===== src/rtl/alu_issue_pkg.sv =====
// Shared definitions for the ALU issue register: opcodes, issue FSM states and the bypass bus type.
package alu_issue_pkg;

    localparam int ISS_XLEN   = 32;
    localparam int ISS_REG_AW = 5;

    typedef enum logic [3:0] {
        OP_ADD,
        OP_SUB,
        OP_AND,
        OP_OR,
        OP_XOR,
        OP_SLL,
        OP_SRL,
        OP_SRA,
        OP_SLT,
        OP_SLTU,
        OP_OUT1
    } opcode_t;

    typedef enum logic [1:0] {
        ISS_EMPTY,
        ISS_WAIT,
        ISS_READY
    } issue_state_t;

    // Common shape of the EX and WB bypass ports; ok=0 marks a load result not yet available.
    typedef struct packed {
        logic                  valid;
        logic [ISS_REG_AW-1:0] dest;
        logic [ISS_XLEN-1:0]   data;
        logic                  ok;
    } fwd_bus_t;

endpackage


===== src/rtl/alu_issue_operand_bypass.sv =====
// Resolves one register operand against the EX and WB bypass buses, falling back to the register file.
module operand_bypass
    import alu_issue_pkg::*;
(
    input  logic [ISS_REG_AW-1:0] addr,
    input  logic [ISS_XLEN-1:0]   rf_data,
    input  fwd_bus_t              ex,
    input  fwd_bus_t              wb,
    output logic [ISS_XLEN-1:0]   value,
    output logic                  pending,
    output logic                  hit
);

    logic ex_match;
    logic wb_match;

    assign ex_match = ex.valid && (ex.dest == addr);
    assign wb_match = wb.valid && (wb.dest == addr);

    // EX holds the younger producer, so a matching but unready EX entry blocks a WB match.
    always_comb begin
        value   = '0;
        pending = 1'b0;
        hit     = 1'b0;
        if (addr == '0) begin
            value = '0;
        end else if (ex_match) begin
            if (ex.ok) begin
                value = ex.data;
                hit   = 1'b1;
            end else begin
                pending = 1'b1;
            end
        end else if (wb_match) begin
            value = wb.data;
            hit   = 1'b1;
        end else begin
            value = rf_data;
        end
    end

endmodule


===== src/rtl/alu_issue.sv =====
// Single-entry issue register in front of the ALU with EX/WB operand bypass and load-use stalling.
// Optional ALU_ISSUE_PERF_EN adds a perf_wait_cycles counter of cycles spent waiting on operands.
module alu_issue
    import alu_issue_pkg::*;
#(
    parameter int XLEN   = ISS_XLEN,
    parameter int REG_AW = ISS_REG_AW
) (
    input  logic              clk,
    input  logic              reset,
    input  logic              flush,
    input  logic              in_valid,
    output logic              in_ready,
    input  opcode_t           in_op,
    input  logic [REG_AW-1:0] in_rj,
    input  logic [REG_AW-1:0] in_rk,
    input  logic [REG_AW-1:0] in_rd,
    input  logic              in_use_pc,
    input  logic              in_use_imm,
    input  logic [XLEN-1:0]   in_pc,
    input  logic [XLEN-1:0]   in_imm,
    output logic [REG_AW-1:0] rf_raddr1,
    output logic [REG_AW-1:0] rf_raddr2,
    input  logic [XLEN-1:0]   rf_rdata1,
    input  logic [XLEN-1:0]   rf_rdata2,
    input  logic              ex_fwd_valid,
    input  logic [REG_AW-1:0] ex_fwd_dest,
    input  logic [XLEN-1:0]   ex_fwd_data,
    input  logic              ex_fwd_ok,
    input  logic              wb_fwd_valid,
    input  logic [REG_AW-1:0] wb_fwd_dest,
    input  logic [XLEN-1:0]   wb_fwd_data,
    output logic              out_valid,
    input  logic              out_ready,
    output opcode_t           out_op,
    output logic [XLEN-1:0]   out_src1,
    output logic [XLEN-1:0]   out_src2,
    output logic [REG_AW-1:0] out_rd
`ifdef ALU_ISSUE_PERF_EN
    ,
    output logic [31:0]       perf_wait_cycles
`endif
);

    issue_state_t      state;
    logic              pend1;
    logic              pend2;
    logic [REG_AW-1:0] hold_rj;
    logic [REG_AW-1:0] hold_rk;

    fwd_bus_t          ex_bus;
    fwd_bus_t          wb_bus;
    logic [REG_AW-1:0] sel_rj;
    logic [REG_AW-1:0] sel_rk;
    logic [XLEN-1:0]   b1_value;
    logic [XLEN-1:0]   b2_value;
    logic              b1_pend;
    logic              b2_pend;
    logic              b1_hit;
    logic              b2_hit;

    logic [XLEN-1:0]   acc_src1;
    logic [XLEN-1:0]   acc_src2;
    logic              acc_pend1;
    logic              acc_pend2;
    logic              accept;

    assign ex_bus = '{valid: ex_fwd_valid, dest: ex_fwd_dest, data: ex_fwd_data, ok: ex_fwd_ok};
    assign wb_bus = '{valid: wb_fwd_valid, dest: wb_fwd_dest, data: wb_fwd_data, ok: 1'b1};

    assign rf_raddr1 = in_rj;
    assign rf_raddr2 = in_rk;

    assign in_ready  = !flush && ((state == ISS_EMPTY) || ((state == ISS_READY) && out_ready));
    assign out_valid = (state == ISS_READY);
    assign accept    = in_valid && in_ready;

    // While waiting, the same resolvers watch the buses for the stored source registers.
    assign sel_rj = (state == ISS_WAIT) ? hold_rj : in_rj;
    assign sel_rk = (state == ISS_WAIT) ? hold_rk : in_rk;

    operand_bypass u_bypass1 (
        .addr    (sel_rj),
        .rf_data (rf_rdata1),
        .ex      (ex_bus),
        .wb      (wb_bus),
        .value   (b1_value),
        .pending (b1_pend),
        .hit     (b1_hit)
    );

    operand_bypass u_bypass2 (
        .addr    (sel_rk),
        .rf_data (rf_rdata2),
        .ex      (ex_bus),
        .wb      (wb_bus),
        .value   (b2_value),
        .pending (b2_pend),
        .hit     (b2_hit)
    );

    always_comb begin
        acc_src1  = in_use_pc  ? in_pc  : b1_value;
        acc_src2  = in_use_imm ? in_imm : b2_value;
        acc_pend1 = !in_use_pc  && b1_pend;
        acc_pend2 = !in_use_imm && b2_pend;
    end

    always_ff @(posedge clk) begin
        if (reset) begin
            state    <= ISS_EMPTY;
            pend1    <= 1'b0;
            pend2    <= 1'b0;
            hold_rj  <= '0;
            hold_rk  <= '0;
            out_op   <= OP_OUT1;
            out_src1 <= '0;
            out_src2 <= '0;
            out_rd   <= '0;
        end else if (flush) begin
            state <= ISS_EMPTY;
            pend1 <= 1'b0;
            pend2 <= 1'b0;
        end else if (accept) begin
            out_op   <= in_op;
            out_rd   <= in_rd;
            out_src1 <= acc_src1;
            out_src2 <= acc_src2;
            hold_rj  <= in_rj;
            hold_rk  <= in_rk;
            pend1    <= acc_pend1;
            pend2    <= acc_pend2;
            state    <= (acc_pend1 || acc_pend2) ? ISS_WAIT : ISS_READY;
        end else begin
            case (state)
                ISS_WAIT: begin
                    if (pend1 && b1_hit) begin
                        out_src1 <= b1_value;
                        pend1    <= 1'b0;
                    end
                    if (pend2 && b2_hit) begin
                        out_src2 <= b2_value;
                        pend2    <= 1'b0;
                    end
                    if ((!pend1 || b1_hit) && (!pend2 || b2_hit)) begin
                        state <= ISS_READY;
                    end
                end
                ISS_READY: begin
                    if (out_ready) begin
                        state <= ISS_EMPTY;
                    end
                end
                ISS_EMPTY: begin
                    state <= ISS_EMPTY;
                end
                default: begin
                    state <= ISS_EMPTY;
                end
            endcase
        end
    end

`ifdef ALU_ISSUE_PERF_EN
    // Survives flush on purpose so stall statistics span pipeline redirects.
    always_ff @(posedge clk) begin
        if (reset) begin
            perf_wait_cycles <= '0;
        end else if (state == ISS_WAIT) begin
            perf_wait_cycles <= perf_wait_cycles + 32'd1;
        end
    end
`endif

endmodule


===== config.mk =====
export PLATFORM = asap7
export DESIGN_NAME = alu_issue
export DESIGN_NICKNAME = d
export VERILOG_FILES = /design/src/rtl/alu_issue_pkg.sv /design/src/rtl/alu_issue_operand_bypass.sv /design/src/rtl/alu_issue.sv
export SDC_FILE = /design/constraint.sdc
export NUM_CORES = 1
export LEC_CHECK = 0
export BUFFER_PORTS_ARGS = -buffer_cell BUFx2_ASAP7_75t_R
export CORE_MARGIN = 1
export CORE_UTILIZATION = 53
export CORNER = TC
export CTS_BUF_LIST = BUFx4_ASAP7_75t_R
export DETAILED_ROUTE_END_ITERATION = 6
export HOLD_SLACK_MARGIN = 6.0
export PLACE_DENSITY = 0.84
export SLEW_MARGIN = 25
export SYNTH_ARGS = -nofsm -noshare
export SYNTH_HDL_FRONTEND = slang
export SYNTH_SLANG_ARGS = --single-unit

===== constraint.sdc =====
# times in ps, capacitances in fF
create_clock -name clk -period 486 [get_ports clk]
set_input_delay 72.9 -clock clk [delete_from_list [all_inputs] [get_ports clk]]
set_output_delay 72.9 -clock clk [all_outputs]
set_load 10 [all_outputs]

# Yosys cells after proc, flatten, opt, wreduce, memory -nomap -nowiden
# Index checks and enable logic that the tools add are counted.
[word_totals]
out_inout_bits = 85
ff_bits = 87
in_bits = 231
word_cells = 92
[classes]
mux = 40
reduce_logical = 34
eq_ne = 8
bitwise = 1
[op_table]
columns = ["op", "count"]
rows = [
  ["32-bit two-way mux", 15],
  ["5-bit equality test", 4],
  ["1-bit two-way mux", 18],
  ["1-bit logical AND", 12],
  ["5-bit logical NOT", 2],
  ["5-bit two-way mux", 2],
  ["2-bit two-way mux", 4],
  ["2-bit AND reduction", 4],
  ["3-bit AND reduction", 2],
  ["2-bit nonzero test", 3],
  ["1-bit logical NOT", 5],
  ["1-bit logical OR", 4],
  ["2-bit case mux with 2 select lines", 1],
  ["3-bit by 1-bit inequality test with 1-bit output (second input constant)", 1],
  ["3-bit by 2-bit inequality test with 1-bit output (second input constant)", 1],
  ["2-bit by 1-bit equality test with 1-bit output (second input constant)", 1],
  ["2-bit equality test (second input constant)", 1],
  ["2-bit logical NOT", 1],
  ["2-bit OR reduction", 1],
  ["1-bit NOT", 1],
]

# Logic depth before layout (Yosys ltp)
# Gate-level depths: netlist (run 1).
[logic_depth]
ltp_word = 12
depth_mapped = 11
depth_no_buf = 8

# Modules after synthesis
# From an unflattened synthesis (run 1), not the netlist that was laid out.
[unflattened]
hier_cells = 891
hier_area_um2 = 110.414
[by_module_without_submodules]
columns = ["mod", "cells_each", "seq_area_each_um2", "instances", "area_each_um2"]
rows = [
  ["alu_issue", 521, 25.369, 1, 71.427],
  ["operand_bypass", 185, 0.000, 2, 19.493],
]

# Worst setup path before layout (run 1)
# Ideal clock, no wire load.
[synth_timing]
kind = "register to register"
startpoint = "reg state[1]"
endpoint = "reg out_src2[10]"
arrival_ps = 373.7
n_path_buf = 2
slack_ps = 92.0
required_time_ps = 465.6
stages_incl_launch_ff = 11
synth_period_minus_slack_ps = 394.0
setup_time_ps = 20.4
cell_sequence = "DFFHQNx1 > INVx3 > OR5x1 > OA211x2 > OR5x1 > BUFx3 > OR3x1 > AO21x1 > AO21x2 > BUFx6f > AOI211x1"
[synth_between]
elab_chain_len = 10
elab_cells_between_ends = 27
classes_between = "eq/ne (4); mux (11); reduce/logical (12)"
[synth_rtl]
columns = ["element", "line", "source"]
rows = [
  ["start, declared", "alu_issue.sv:45", "issue_state_t state;"],
  ["start signal, assigned", "alu_issue.sv:133", "state <= (acc_pend1 || acc_pend2) ? ISS_WAIT : ISS_READY;"],
  ["2-bit by 1-bit equality test with 1-bit output", "alu_issue.sv:80, alu_issue.sv:135", ""],
  ["5-bit two-way mux", "alu_issue.sv:80", "assign sel_rk = (state == ISS_WAIT) ? hold_rk : in_rk;"],
  ["5-bit equality test", "alu_issue_operand_bypass.sv:18", "assign wb_match = wb.valid && (wb.dest == addr);"],
  ["1-bit logical AND", "alu_issue_operand_bypass.sv:18", ""],
  ["32-bit two-way mux / 1-bit two-way mux (equally long branches)", "alu_issue_operand_bypass.sv:34", "end else if (wb_match) begin"],
  ["32-bit two-way mux / 1-bit two-way mux (equally long branches)", "alu_issue_operand_bypass.sv:27", "end else if (ex_match) begin"],
  ["32-bit two-way mux / 1-bit two-way mux (equally long branches)", "alu_issue_operand_bypass.sv:25", "if (addr == '0) begin"],
  ["32-bit two-way mux / 1-bit logical AND (equally long branches)", "alu_issue.sv:141", "if (pend2 && b2_hit) begin"],
  ["32-bit two-way mux / 2-bit nonzero test (equally long branches)", "n/a", ""],
  ["32-bit two-way mux / 3-bit AND reduction (equally long branches)", "n/a", ""],
  ["end signal, assigned", "alu_issue.sv:128", "out_src2 <= acc_src2;"],
  ["end signal, assigned", "alu_issue.sv:142", "out_src2 <= b2_value;"],
  ["end, declared", "alu_issue.sv:37", "output logic [XLEN-1:0] out_src2,"],
]
# Parallel ways exist; a longest one is shown, timed or not. The select of a mux whose other input is x is not followed.
# A chain may end at the register's enable or synchronous reset.

# Worst setup path after layout (run 1)
[layout_timing]
startpoint = "reg state[0]"
endpoint = "reg out_src1[14]"
[layout_between]
elab_chain_len = 10
elab_cells_between_ends = 27
classes_between = "eq/ne (4); mux (11); reduce/logical (12)"
[layout_rtl]
columns = ["element", "line", "source"]
rows = [
  ["2-bit by 1-bit equality test with 1-bit output", "alu_issue.sv:79, alu_issue.sv:135", ""],
  ["5-bit two-way mux", "alu_issue.sv:79", "assign sel_rj = (state == ISS_WAIT) ? hold_rj : in_rj;"],
  ["5-bit equality test", "alu_issue_operand_bypass.sv:18", ""],
  ["1-bit logical AND", "alu_issue_operand_bypass.sv:18", ""],
  ["32-bit two-way mux / 1-bit two-way mux (equally long branches)", "alu_issue_operand_bypass.sv:34", ""],
  ["32-bit two-way mux / 1-bit two-way mux (equally long branches)", "alu_issue_operand_bypass.sv:27", ""],
  ["32-bit two-way mux / 1-bit two-way mux (equally long branches)", "alu_issue_operand_bypass.sv:25", ""],
  ["32-bit two-way mux / 1-bit logical AND (equally long branches)", "alu_issue.sv:137", "if (pend1 && b1_hit) begin"],
  ["32-bit two-way mux / 2-bit nonzero test (equally long branches)", "n/a", ""],
  ["32-bit two-way mux / 3-bit AND reduction (equally long branches)", "n/a", ""],
  ["end signal, assigned", "alu_issue.sv:127", "out_src1 <= acc_src1;"],
  ["end signal, assigned", "alu_issue.sv:138", "out_src1 <= b1_value;"],
  ["end, declared", "alu_issue.sv:36", "output logic [XLEN-1:0] out_src1,"],
]
# Parallel ways exist; a longest one is shown, timed or not. The select of a mux whose other input is x is not followed.

==> flow_summary.ini, run 1 <==
[placement]
io_buffer_count = 315
place_area_um2 = 129
place_inst = 1253
place_ws_ps = 41.6
gp_congestion = 0.605
dp_hpwl_um = 2520

[power_and_ir_drop]
leakagePower_nw = 110
switchingPower_mw = 0.227
finalPower_mw = 0.590
switching_share_pct = 38.6
vdd_drop_max_uv = 1680
internal_power_mw = 0.362
p_seq_share_pct = 40.1
power.density_nw_per_um2 = 4490
clock_power_share_pct = 21.6
combPwrFrac_pct = 38.4

[synthesis]
netlist_area_um2 = 108
synth_largest_area_cell = DFFHQNx1
synthTopCellsByCount = 109 x NAND2x1, 105 x INVx1, 104 x AOI211x1, 96 x OA211x2, 94 x AO21x1
seq_area_frac_synth_pct = 23.4
yosys_warnings = 1
syn_nets = 1141
synthCells = 910
async_reset_ff_share_pct = 0
ys_seq_elements = 87
synth_area_leaders = DFFHQNx1 23%, AOI211x1 17%, OA211x2 10%
synth.distinct_cells = 39
ys.flop_type = DFFHQNx1
yosysMostFrequentCell = NAND2x1
synth_top_area_share_pct = 23.4
avgSynthCellArea_um2 = 0.119

[setup_path]
end_kind = flip-flop
cp-startpoint = state[0]
reg2reg_from = state[0]
reg2reg_slack_ps = 23
critPathMaxStageDelay_ps = 71
critPathMaxFanout = 32
cp_cell_sequence = INVx2 > NAND2x1 > AOI211x1 > AND4x1 > AND2x2 > AO31x2 > OA211x2 > AOI211x1
ff2ff_path_depth = 8
critPathKind = reg -> reg
cp.required_ps = 540
worstSetupStartpointType = flip-flop
r2r_end = out_src1[14]
cp.arrival_ps = 517
crit_top_cell = AOI211x1
critical_path.slowest_cell = NAND2x1
cp-endpoint = out_src1[14]

[die]
initial_utilization_pct = 54.2
die_h_um = 16.3
core_um2 = 200
pin_count = 316
num_rows = 52
dieArea_um2 = 266
fp.dieW_um = 16.3

[timing]
fin_ws_ps = 23.1
grt_setup_unrepaired = false
tns_ps = 0
hold_violations = 0
slew_headroom_pct = 56.9
fmax_mhz = 2160
timing.hold.ws_ps = 23.4
period_share_pct = 95.2
fin_crit_ps = 463
maxSlewViolCount = 0
clock_skew_ps = 5.51
setup_viol = 0
worst_slew_pin_slew_ps = 138

[clock_network]
clk_path_buf_depth = 2
clkTransAtPathRegs_ps = 28
cts-root-buf = BUFx4
htree_levels = 3
holdBufCountCts = 0
numCtsBuffers = 9
tritoncts = done
insertion_delay_ps = 68
cts.sinks = 87
ctsResizeCount = 0
cts_setup_buffers = 0

[drt]
drt-initial-drc-count = 321
via_count = 10300
wl_um = 3380
ant_nets = 0
vias_per_cell = 8.07
dr.pass1.iters = 4
wl_per_cell_um = 2.66
post-route-drc-count = 0

[grt]
grt_first_pass_wirelength_um = 5030
m2_usage_pct = 32.9
grt_use_total_pct = 14.9
gr-usage-m4_pct = 6.40
grt_max_degree = 57
overflow = 0
use_m3_pct = 28.0
busiest_layer = M2
grt_pass1_vias = 9523

[final_layout]
antenna_cells = 0
fill_cells = 1176
layout-drive-gt1-share_pct = 45.6
nets = 1393
postLayoutCellArea_um2 = 131
final_util_pct = 65.6
multi_input_area_um2 = 70.6
final_cells = 1271
area_growth_pct = 21.0
register_area_um2 = 25.4

[job]
max-cap-violations = 0

[outcome]
status = completed

[hold_path]
hp-class = in -> reg
min_from = flush
## worst min path at each step
| stage | end | slack [ps] | depth (start not counted) |
|---|---|---|---|
| after floorplan | out_src1[0] | 56 | 1 |
| after global placement | out_src1[11] | 58 | 1 |
| after detailed placement | out_src1[17] | 58 | 1 |
| after CTS | state[0] | 21 | 2 |
| after global routing | state[0] | 21 | 2 |
| final | state[0] | 23 | 2 |
## registers in the layout, indices dropped and copies added, names as in the netlist
register,count
pend2,1
out_src1,32
pend1,1
state,2
hold_rj,5
out_op,4
out_src2,32
hold_rk,5
out_rd,5
## final cells by class
type / count / share of cell area [%]
multi-input cells: 616 / 53.8
repair buffers: 341 / 19.7
flip-flops and latches: 87 / 19.3
inverters: 107 / 3.60
well taps: 104 / 2.31
clock buffers: 10 / 0.778
clock inverters: 6 / 0.422
## placed cells by master, fill, tap and decap left out, types with 4 or more instances in the layout
cell and count:
INVx1 105, AND5x1 4, AND3x1 13, OA21x2 38, BUFx2 314, OR3x1 8
OR2x2 6, BUFx3 22, AO21x1 94, AND4x1 5, AOI211x1 104, OR5x1 6
XOR2x2 5, BUFx4 10, DFFHQNx1 87, NOR2x1 12, AO32x1 36, AND2x2 18
OR4x1 6, NAND2x1 109, AOI21x1 35, OA211x2 96
## layer usage
metal  wire length, µm  vias up
M2                1060     5231
M4                 584      189
M1                   -     3811
M5                 225        0
M7                   0        -
M6                   0        0
M3                1510     1020
## power groups by stage
stage	Sequential [mW]	Clock (mW)	Combinational, mW
after global placement	0.245	0	0.222
after global routing	0.237	0.134	0.234
final	0.236	0.127	0.226
after floorplan	0.243	0	0.161
after CTS	0.236	0.127	0.224
after detailed placement	0.245	0	0.223
## cell families (layout without fill, tap and decap cells)
kind of cell	Yosys count	after routing	share of synthesized area, %
xor+xnor	8	8	1.18
flops	87	87	23.4
compound gates	415	415	47.6
simple gates	193	193	16.3
buf+inv	207	464	11.4
## worst max-delay path: cells and delay by family (launching register included)
kind / cells / cell delay [ps]
flops: 1 / 62
simple gates: 3 / 169
compound gates: 4 / 166
buf+inv: 1 / 36
Note: power is estimated with default switching activity, not from simulation.
==> run 2: changes to the inputs <==
--- a/config.mk
+++ b/config.mk
@@ -5,14 +5,15 @@
 export SDC_FILE = /design/constraint.sdc
 export NUM_CORES = 1
 export LEC_CHECK = 0
+export ABC_AREA = 1
 export BUFFER_PORTS_ARGS = -buffer_cell BUFx2_ASAP7_75t_R
 export CORE_MARGIN = 1
-export CORE_UTILIZATION = 53
+export CORE_UTILIZATION = 55
 export CORNER = TC
 export CTS_BUF_LIST = BUFx4_ASAP7_75t_R
 export DETAILED_ROUTE_END_ITERATION = 6
 export HOLD_SLACK_MARGIN = 6.0
-export PLACE_DENSITY = 0.84
+export PLACE_DENSITY = 0.85
 export SLEW_MARGIN = 25
 export SYNTH_ARGS = -nofsm -noshare
 export SYNTH_HDL_FRONTEND = slang
==> run 2 against run 1 <==
Synthesized area is 20% higher. Wire length is 6.7% higher. Die area is 14% higher. Sequential cell count stayed put. Cell count is 27% higher. Critical path type unchanged. Non-clock buffer count is 2 higher. Critical endpoint is now out_src1[18]. Synthesized cell count is 36% higher. Largest power group is now combinational cells. Design area is 18% higher. Total power is 0.46% lower. Clock skew is 0.22 ps lower. Register-to-register slack better by 10 ps. Largest cell class unchanged.
==> flow_summary.ini, run 2 <==
[clock_network]
insertion_delay_ps = 68
holdBufCountCts = 0
cts-root-buf = BUFx4
tritoncts = done
htree_levels = 3
cts.sinks = 87
clkTransAtPathRegs_ps = 30
numCtsBuffers = 9
clk_path_buf_depth = 2
cts_setup_buffers = 0
ctsResizeCount = 0

[timing]
fin_crit_ps = 452
maxSlewViolCount = 0
period_share_pct = 93.1
fmax_mhz = 2210
fin_ws_ps = 33.6
setup_viol = 0
grt_setup_unrepaired = false
tns_ps = 0
hold_violations = 0
clock_skew_ps = 5.29
slew_headroom_pct = 34.5
worst_slew_pin_slew_ps = 210

[synthesis]
avgSynthCellArea_um2 = 0.105
synthCells = 1240
seq_area_frac_synth_pct = 19.4
ys.flop_type = DFFHQNx1
synth_top_area_share_pct = 19.6
synth.distinct_cells = 27
yosysMostFrequentCell = NAND2x1
syn_nets = 1471
synth_largest_area_cell = OAI21x1
netlist_area_um2 = 131
synthTopCellsByCount = 290 x NAND2x1, 219 x OAI21x1, 215 x INVx1, 172 x AOI21x1, 87 x DFFHQNx1
synth_area_leaders = OAI21x1 20%, DFFHQNx1 19%, NAND2x1 19%
ys_seq_elements = 87
yosys_warnings = 1
async_reset_ff_share_pct = 0

[placement]
place_area_um2 = 153
dp_hpwl_um = 2810
gp_congestion = 0.609
place_ws_ps = 54.0
io_buffer_count = 315

[final_layout]
layout-drive-gt1-share_pct = 29.0
antenna_cells = 0
area_growth_pct = 18.2
final_cell_mix = 313 x BUFx2, 290 x NAND2x1, 219 x OAI21x1, 215 x INVx1, 172 x AOI21x1
postLayoutCellArea_um2 = 154
final_common_cell = BUFx2
nets = 1734
reg_top3 = out_src1: 32 flops, out_src2: 32 flops

[grt]
grt_pass1_vias = 11100
grt_use_total_pct = 14.3
use_m3_pct = 29.3
busiest_layer = M2
m2_usage_pct = 31.0
gr-usage-m4_pct = 4.17
grt_max_degree = 68
grt_first_pass_wirelength_um = 5520
overflow = 0

[setup_path]
reg2reg_from = state[0]
r2r_end = out_src1[18]
cp_cell_sequence = INVx3 > NAND2x1 > OAI21x1 > XOR2x2 > NAND2x1 > NOR3x1 > BUFx3 > NAND2x1 > AOI21x1 > OAI21x1 > NAND2x1 > AOI21x1
cp-startpoint = state[0]
critical_path.slowest_cell = DFFHQNx1
crit_top_cell = NAND2x1
end_kind = flip-flop
critPathMaxFanout = 32
cp.required_ps = 538
critPathMaxStageDelay_ps = 65
reg2reg_slack_ps = 34
cp.arrival_ps = 504
critPathKind = reg -> reg
worstSetupStartpointType = flip-flop
ff2ff_path_depth = 12

[drt]
m3WireLength_um = 1740
vias_per_cell = 7.14
wl_m4_um = 529
wl_per_cell_um = 2.22
ant_nets = 0
wl_um = 3600
via_count = 11600
dr.pass1.iters = 4
m2_length_um = 1100
drt-initial-drc-count = 147
post-route-drc-count = 0

[power_and_ir_drop]
switchingPower_mw = 0.239
internal_power_mw = 0.348
p_seq_share_pct = 38.4
combPwrFrac_pct = 39.9
switching_share_pct = 40.7
vdd_drop_max_uv = 1780
clock_power_share_pct = 21.7
leakagePower_nw = 133
finalPower_mw = 0.587
power.density_nw_per_um2 = 3800

[die]
dieArea_um2 = 303
initial_utilization_pct = 56.3
fp.dieW_um = 17.4
num_rows = 56
core_um2 = 232
pin_count = 316
die_h_um = 17.4

[outcome]
status = completed

[hold_path]
whs_endpoint = out_rd[4]
hp-class = in -> reg
min_from = in_rd[4]
hold-path-cell-count = 2

[job]
max-cap-violations = 0
==> run 2: cell count changes in the layout (fill, tap and decap cells not counted), sizes merged, moves of 96 or more <==
cell	before	now
AOI21	35	172
AOI211	104	0
INV	113	225
NAND2	109	290
OA211	96	0
OAI21	0	219
==> run 2: cell type report <==
class                   instances  area (µm²)
clock buffers                   9       0.919
clock inverters                 7       0.875
fillers                      1277        77.5
inverters                     219        9.67
multi-input cells             843        88.4
flip-flops and latches         87        25.4
well taps                     112        3.27
repair buffers                343        25.9
==> run 2: routing by layer <==
layer  share of wire, %  vias to the layer above
M7                    0                        -
M6                    0                        0
M5                  6.5                        2
M4                   15                      224
M3                   48                     1028
M2                   31                     5891
M1                    -                     4419
==> run 2: cell families (layout without fill, tap and decap cells) <==
family          count (synthesis)  count (layout)  synth area share [%]
flops                          87              87                  19.4
buf+inv                       310             578                  12.8
xor+xnor                        2               2                 0.246
compound gates                437             437                  38.6
simple gates                  404             404                  28.9
==> run 2: power groups by stage <==
stage	Combinational (mW)	Sequential [mW]	Clock, mW
3_5_place_dp	0.233	0.235	0
4_1_cts	0.234	0.226	0.128
2_1_floorplan	0.174	0.234	0
3_3_place_gp	0.232	0.235	0
6_report	0.234	0.225	0.127
5_1_grt	0.243	0.226	0.133
==> run 2: critical path, delay by kind of cell, from the launching register on <==
| kind | cells | cell delay, ps |
|---|---|---|
| flops | 1 | 65 |
| buf+inv | 2 | 107 |
| simple gates | 5 | 130 |
| xor+xnor | 1 | 35 |
| compound gates | 4 | 82 |
==> run 2: how the worst max path moves through the flow <==
| stage | end | slack [ps] | cells after the start |
|---|---|---|---|
| 2_1_floorplan | out_src1[0] | 91 | 13 |
| 3_3_place_gp | out_src1[12] | 63 | 12 |
| 3_5_place_dp | out_src1[6] | 54 | 12 |
| 4_1_cts | out_src1[6] | 43 | 12 |
| 5_1_grt | out_src1[27] | 23 | 12 |
| 6_report | out_src1[18] | 34 | 12 |
==> run 2: per-stage QoR <==
stage | hold slack, ps | std cells | util (%)
2_1_floorplan | 71.7 | 1240 | -
3_3_place_gp | 62.8 | 1604 | 65.8
3_5_place_dp | 63.2 | 1604 | 65.8
4_1_cts | 21.6 | 1620 | 66.6
5_1_grt | 18.6 | 1620 | 66.6
6_report | 23.9 | 1620 | 66.6
==> run 3: changes to the inputs <==
--- a/config.mk
+++ b/config.mk
@@ -5,10 +5,9 @@
 export SDC_FILE = /design/constraint.sdc
 export NUM_CORES = 1
 export LEC_CHECK = 0
-export ABC_AREA = 1
 export BUFFER_PORTS_ARGS = -buffer_cell BUFx2_ASAP7_75t_R
-export CORE_MARGIN = 1
-export CORE_UTILIZATION = 55
+export CORE_MARGIN = 3
+export CORE_UTILIZATION = 53
 export CORNER = TC
 export CTS_BUF_LIST = BUFx4_ASAP7_75t_R
 export DETAILED_ROUTE_END_ITERATION = 6
==> run 3 against run 2 <==
Sequential cell count did not move. Design area shrank 16%. Via count shrank 8.9%. Wire length is 12% higher. First-iteration DRC count up 53%. Fmax is 1.2% lower. Clock power decreased by 6%. Global-route usage is 3.1 points lower. Combinational power shrank 3%.
==> flow_summary.ini, run 3 (synthesis gave the netlist of run 1 again) <==
[outcome]
status = completed

[setup_path]
critPathMaxFanout = 32
reg2reg_from = state[1]
critPathKind = reg -> reg
r2r_end = out_src1[22]
worstSetupStartpointType = flip-flop
reg2reg_slack_ps = 28
ff2ff_path_depth = 8
end_kind = flip-flop
cp.required_ps = 537
cp.arrival_ps = 509
cp-startpoint = state[1]

[timing]
fin_crit_ps = 458
grt_setup_unrepaired = false
clock_skew_ps = 4.69
maxSlewViolCount = 0
fmax_mhz = 2180
worst_slew_pin_slew_ps = 177
tns_ps = 0
setup_viol = 0
period_share_pct = 94.2
slew_headroom_pct = 44.5
timing.hold.ws_ps = 24.2
hold_violations = 0

[clock_network]
cts.sinks = 87
insertion_delay_ps = 67
tritoncts = done
htree_levels = 3
clkTransAtPathRegs_ps = 28
numCtsBuffers = 9
cts-root-buf = BUFx4
clk_path_buf_depth = 2
cts_setup_buffers = 0

[final_layout]
layout-drive-gt1-share_pct = 45.6
multi_input_area_um2 = 70.7
nets = 1391
postLayoutCellArea_um2 = 130
final_cell_mix = 314 x BUFx2, 108 x NAND2x1, 105 x INVx1, 104 x AOI211x1, 96 x OA211x2
reg_top3 = out_src1: 32 flops, out_src2: 32 flops
area_growth_pct = 20.3
fill_cells = 1092
register_area_um2 = 25.4
final_common_cell = BUFx2
antenna_cells = 0

[power_and_ir_drop]
vdd_drop_max_uv = 1530
internal_power_mw = 0.356
p_seq_share_pct = 40.6
switchingPower_mw = 0.225
switching_share_pct = 38.7
combPwrFrac_pct = 38.8
leakagePower_nw = 109
clock_power_share_pct = 20.6
power.density_nw_per_um2 = 4460

[die]
num_rows = 52
fp.dieW_um = 20.3
core_um2 = 200
pin_count = 316
initial_utilization_pct = 54.2
die_h_um = 20.3
dieArea_um2 = 412

[hold_path]
whs_endpoint = state[0]
hold-path-cell-count = 2
min_from = flush
hp-class = in -> reg

[placement]
gp_congestion = 0.589
io_buffer_count = 315
place_area_um2 = 129
dp_hpwl_um = 3140

[drt]
m3WireLength_um = 1570
dr.pass1.iters = 4
m2_length_um = 1190
post-route-drc-count = 0
ant_nets = 0
via_count = 10500
vias_per_cell = 8.30
drt-initial-drc-count = 225
wl_per_cell_um = 3.18
wl_m4_um = 839
wl_um = 4040

[job]
max-cap-violations = 0

[grt]
grt_max_degree = 44
grt_use_total_pct = 11.2
grt_first_pass_wirelength_um = 5740
overflow = 0
grt_pass1_vias = 9315
## run 3: changes by cell type in the layout (fill, tap and decap cells not counted), sizes merged, moves of 96 or more
cell,previous run,this run
NAND2,290,109
AOI211,0,104
AOI21,172,35
INV,225,114
OA211,0,96
OAI21,219,0
## run 3: how the worst max path moves through the flow
| stage | end | slack, ps | cells after the start |
|---|---|---|---|
| 5_1_grt | out_src1[22] | 19 | 8 |
| 3_5_place_dp | out_src1[1] | 30 | 8 |
| 2_1_floorplan | out_src2[10] | 92 | 10 |
| 3_3_place_gp | out_src1[2] | 40 | 8 |
| 4_1_cts | out_src1[1] | 21 | 8 |
| 6_report | out_src1[22] | 28 | 8 |
## run 3: power groups by stage
stage | logic [mW] | registers, mW | clock network [mW]
floorplan | 0.161 | 0.243 | 0
global placement | 0.223 | 0.245 | 0
detailed placement | 0.224 | 0.245 | 0
CTS | 0.225 | 0.236 | 0.120
global route | 0.233 | 0.237 | 0.127
finish | 0.226 | 0.236 | 0.120
## run 3: repair_timing
item / CTS / global route
endpoints found under the setup margin: 0 / 21
hold buffers: 0 / 0
resized for setup: 0 / 1
## run 3: layout make-up
| class | instances | area share [%] |
|---|---|---|
| Clock buffer | 9 | 0.705 |
| Timing Repair Buffer | 339 | 19.3 |
| Tap cell | 104 | 2.33 |
| Sequential cell | 87 | 19.5 |
| Clock inverter | 7 | 0.391 |
| Inverter | 107 | 3.62 |
| Multi-Input combinational cell | 616 | 54.2 |
## run 3: metrics by stage
| step | utilization, % | std cells | total power [mW] | setup WS (ps) |
|---|---|---|---|---|
| after floorplan | - | 910 | 0.404 | 92.0 |
| after global placement | 64.4 | 1253 | 0.467 | 40.3 |
| after detailed placement | 64.4 | 1253 | 0.469 | 30.4 |
| after CTS | 65.1 | 1269 | 0.580 | 21.4 |
| after global routing | 65.1 | 1269 | 0.597 | 18.7 |
| final | 65.1 | 1269 | 0.582 | 28.2 |
## run 3: worst max-delay path, cell delays in order, from the launching register on
cell and delay [ps]:
DFFHQNx1 64, BUFx3 44, NAND2x2 42, OA21x2 36, NOR3x1 48, AO32x1 51
AO31x2 52, OA211x2 69, AOI211x1 16
## run 3: routing by layer
| metal | vias to the layer above | GRT usage, % | part of all wire, % |
|---|---|---|---|
| M7 | - | 0 | 0 |
| M6 | 0 | 0 | 0 |
| M5 | 0 | 7.45 | 11 |
| M4 | 233 | 7.73 | 21 |
| M3 | 1129 | 18.3 | 39 |
| M2 | 5367 | 22.7 | 29 |
| M1 | 3807 | - | - |
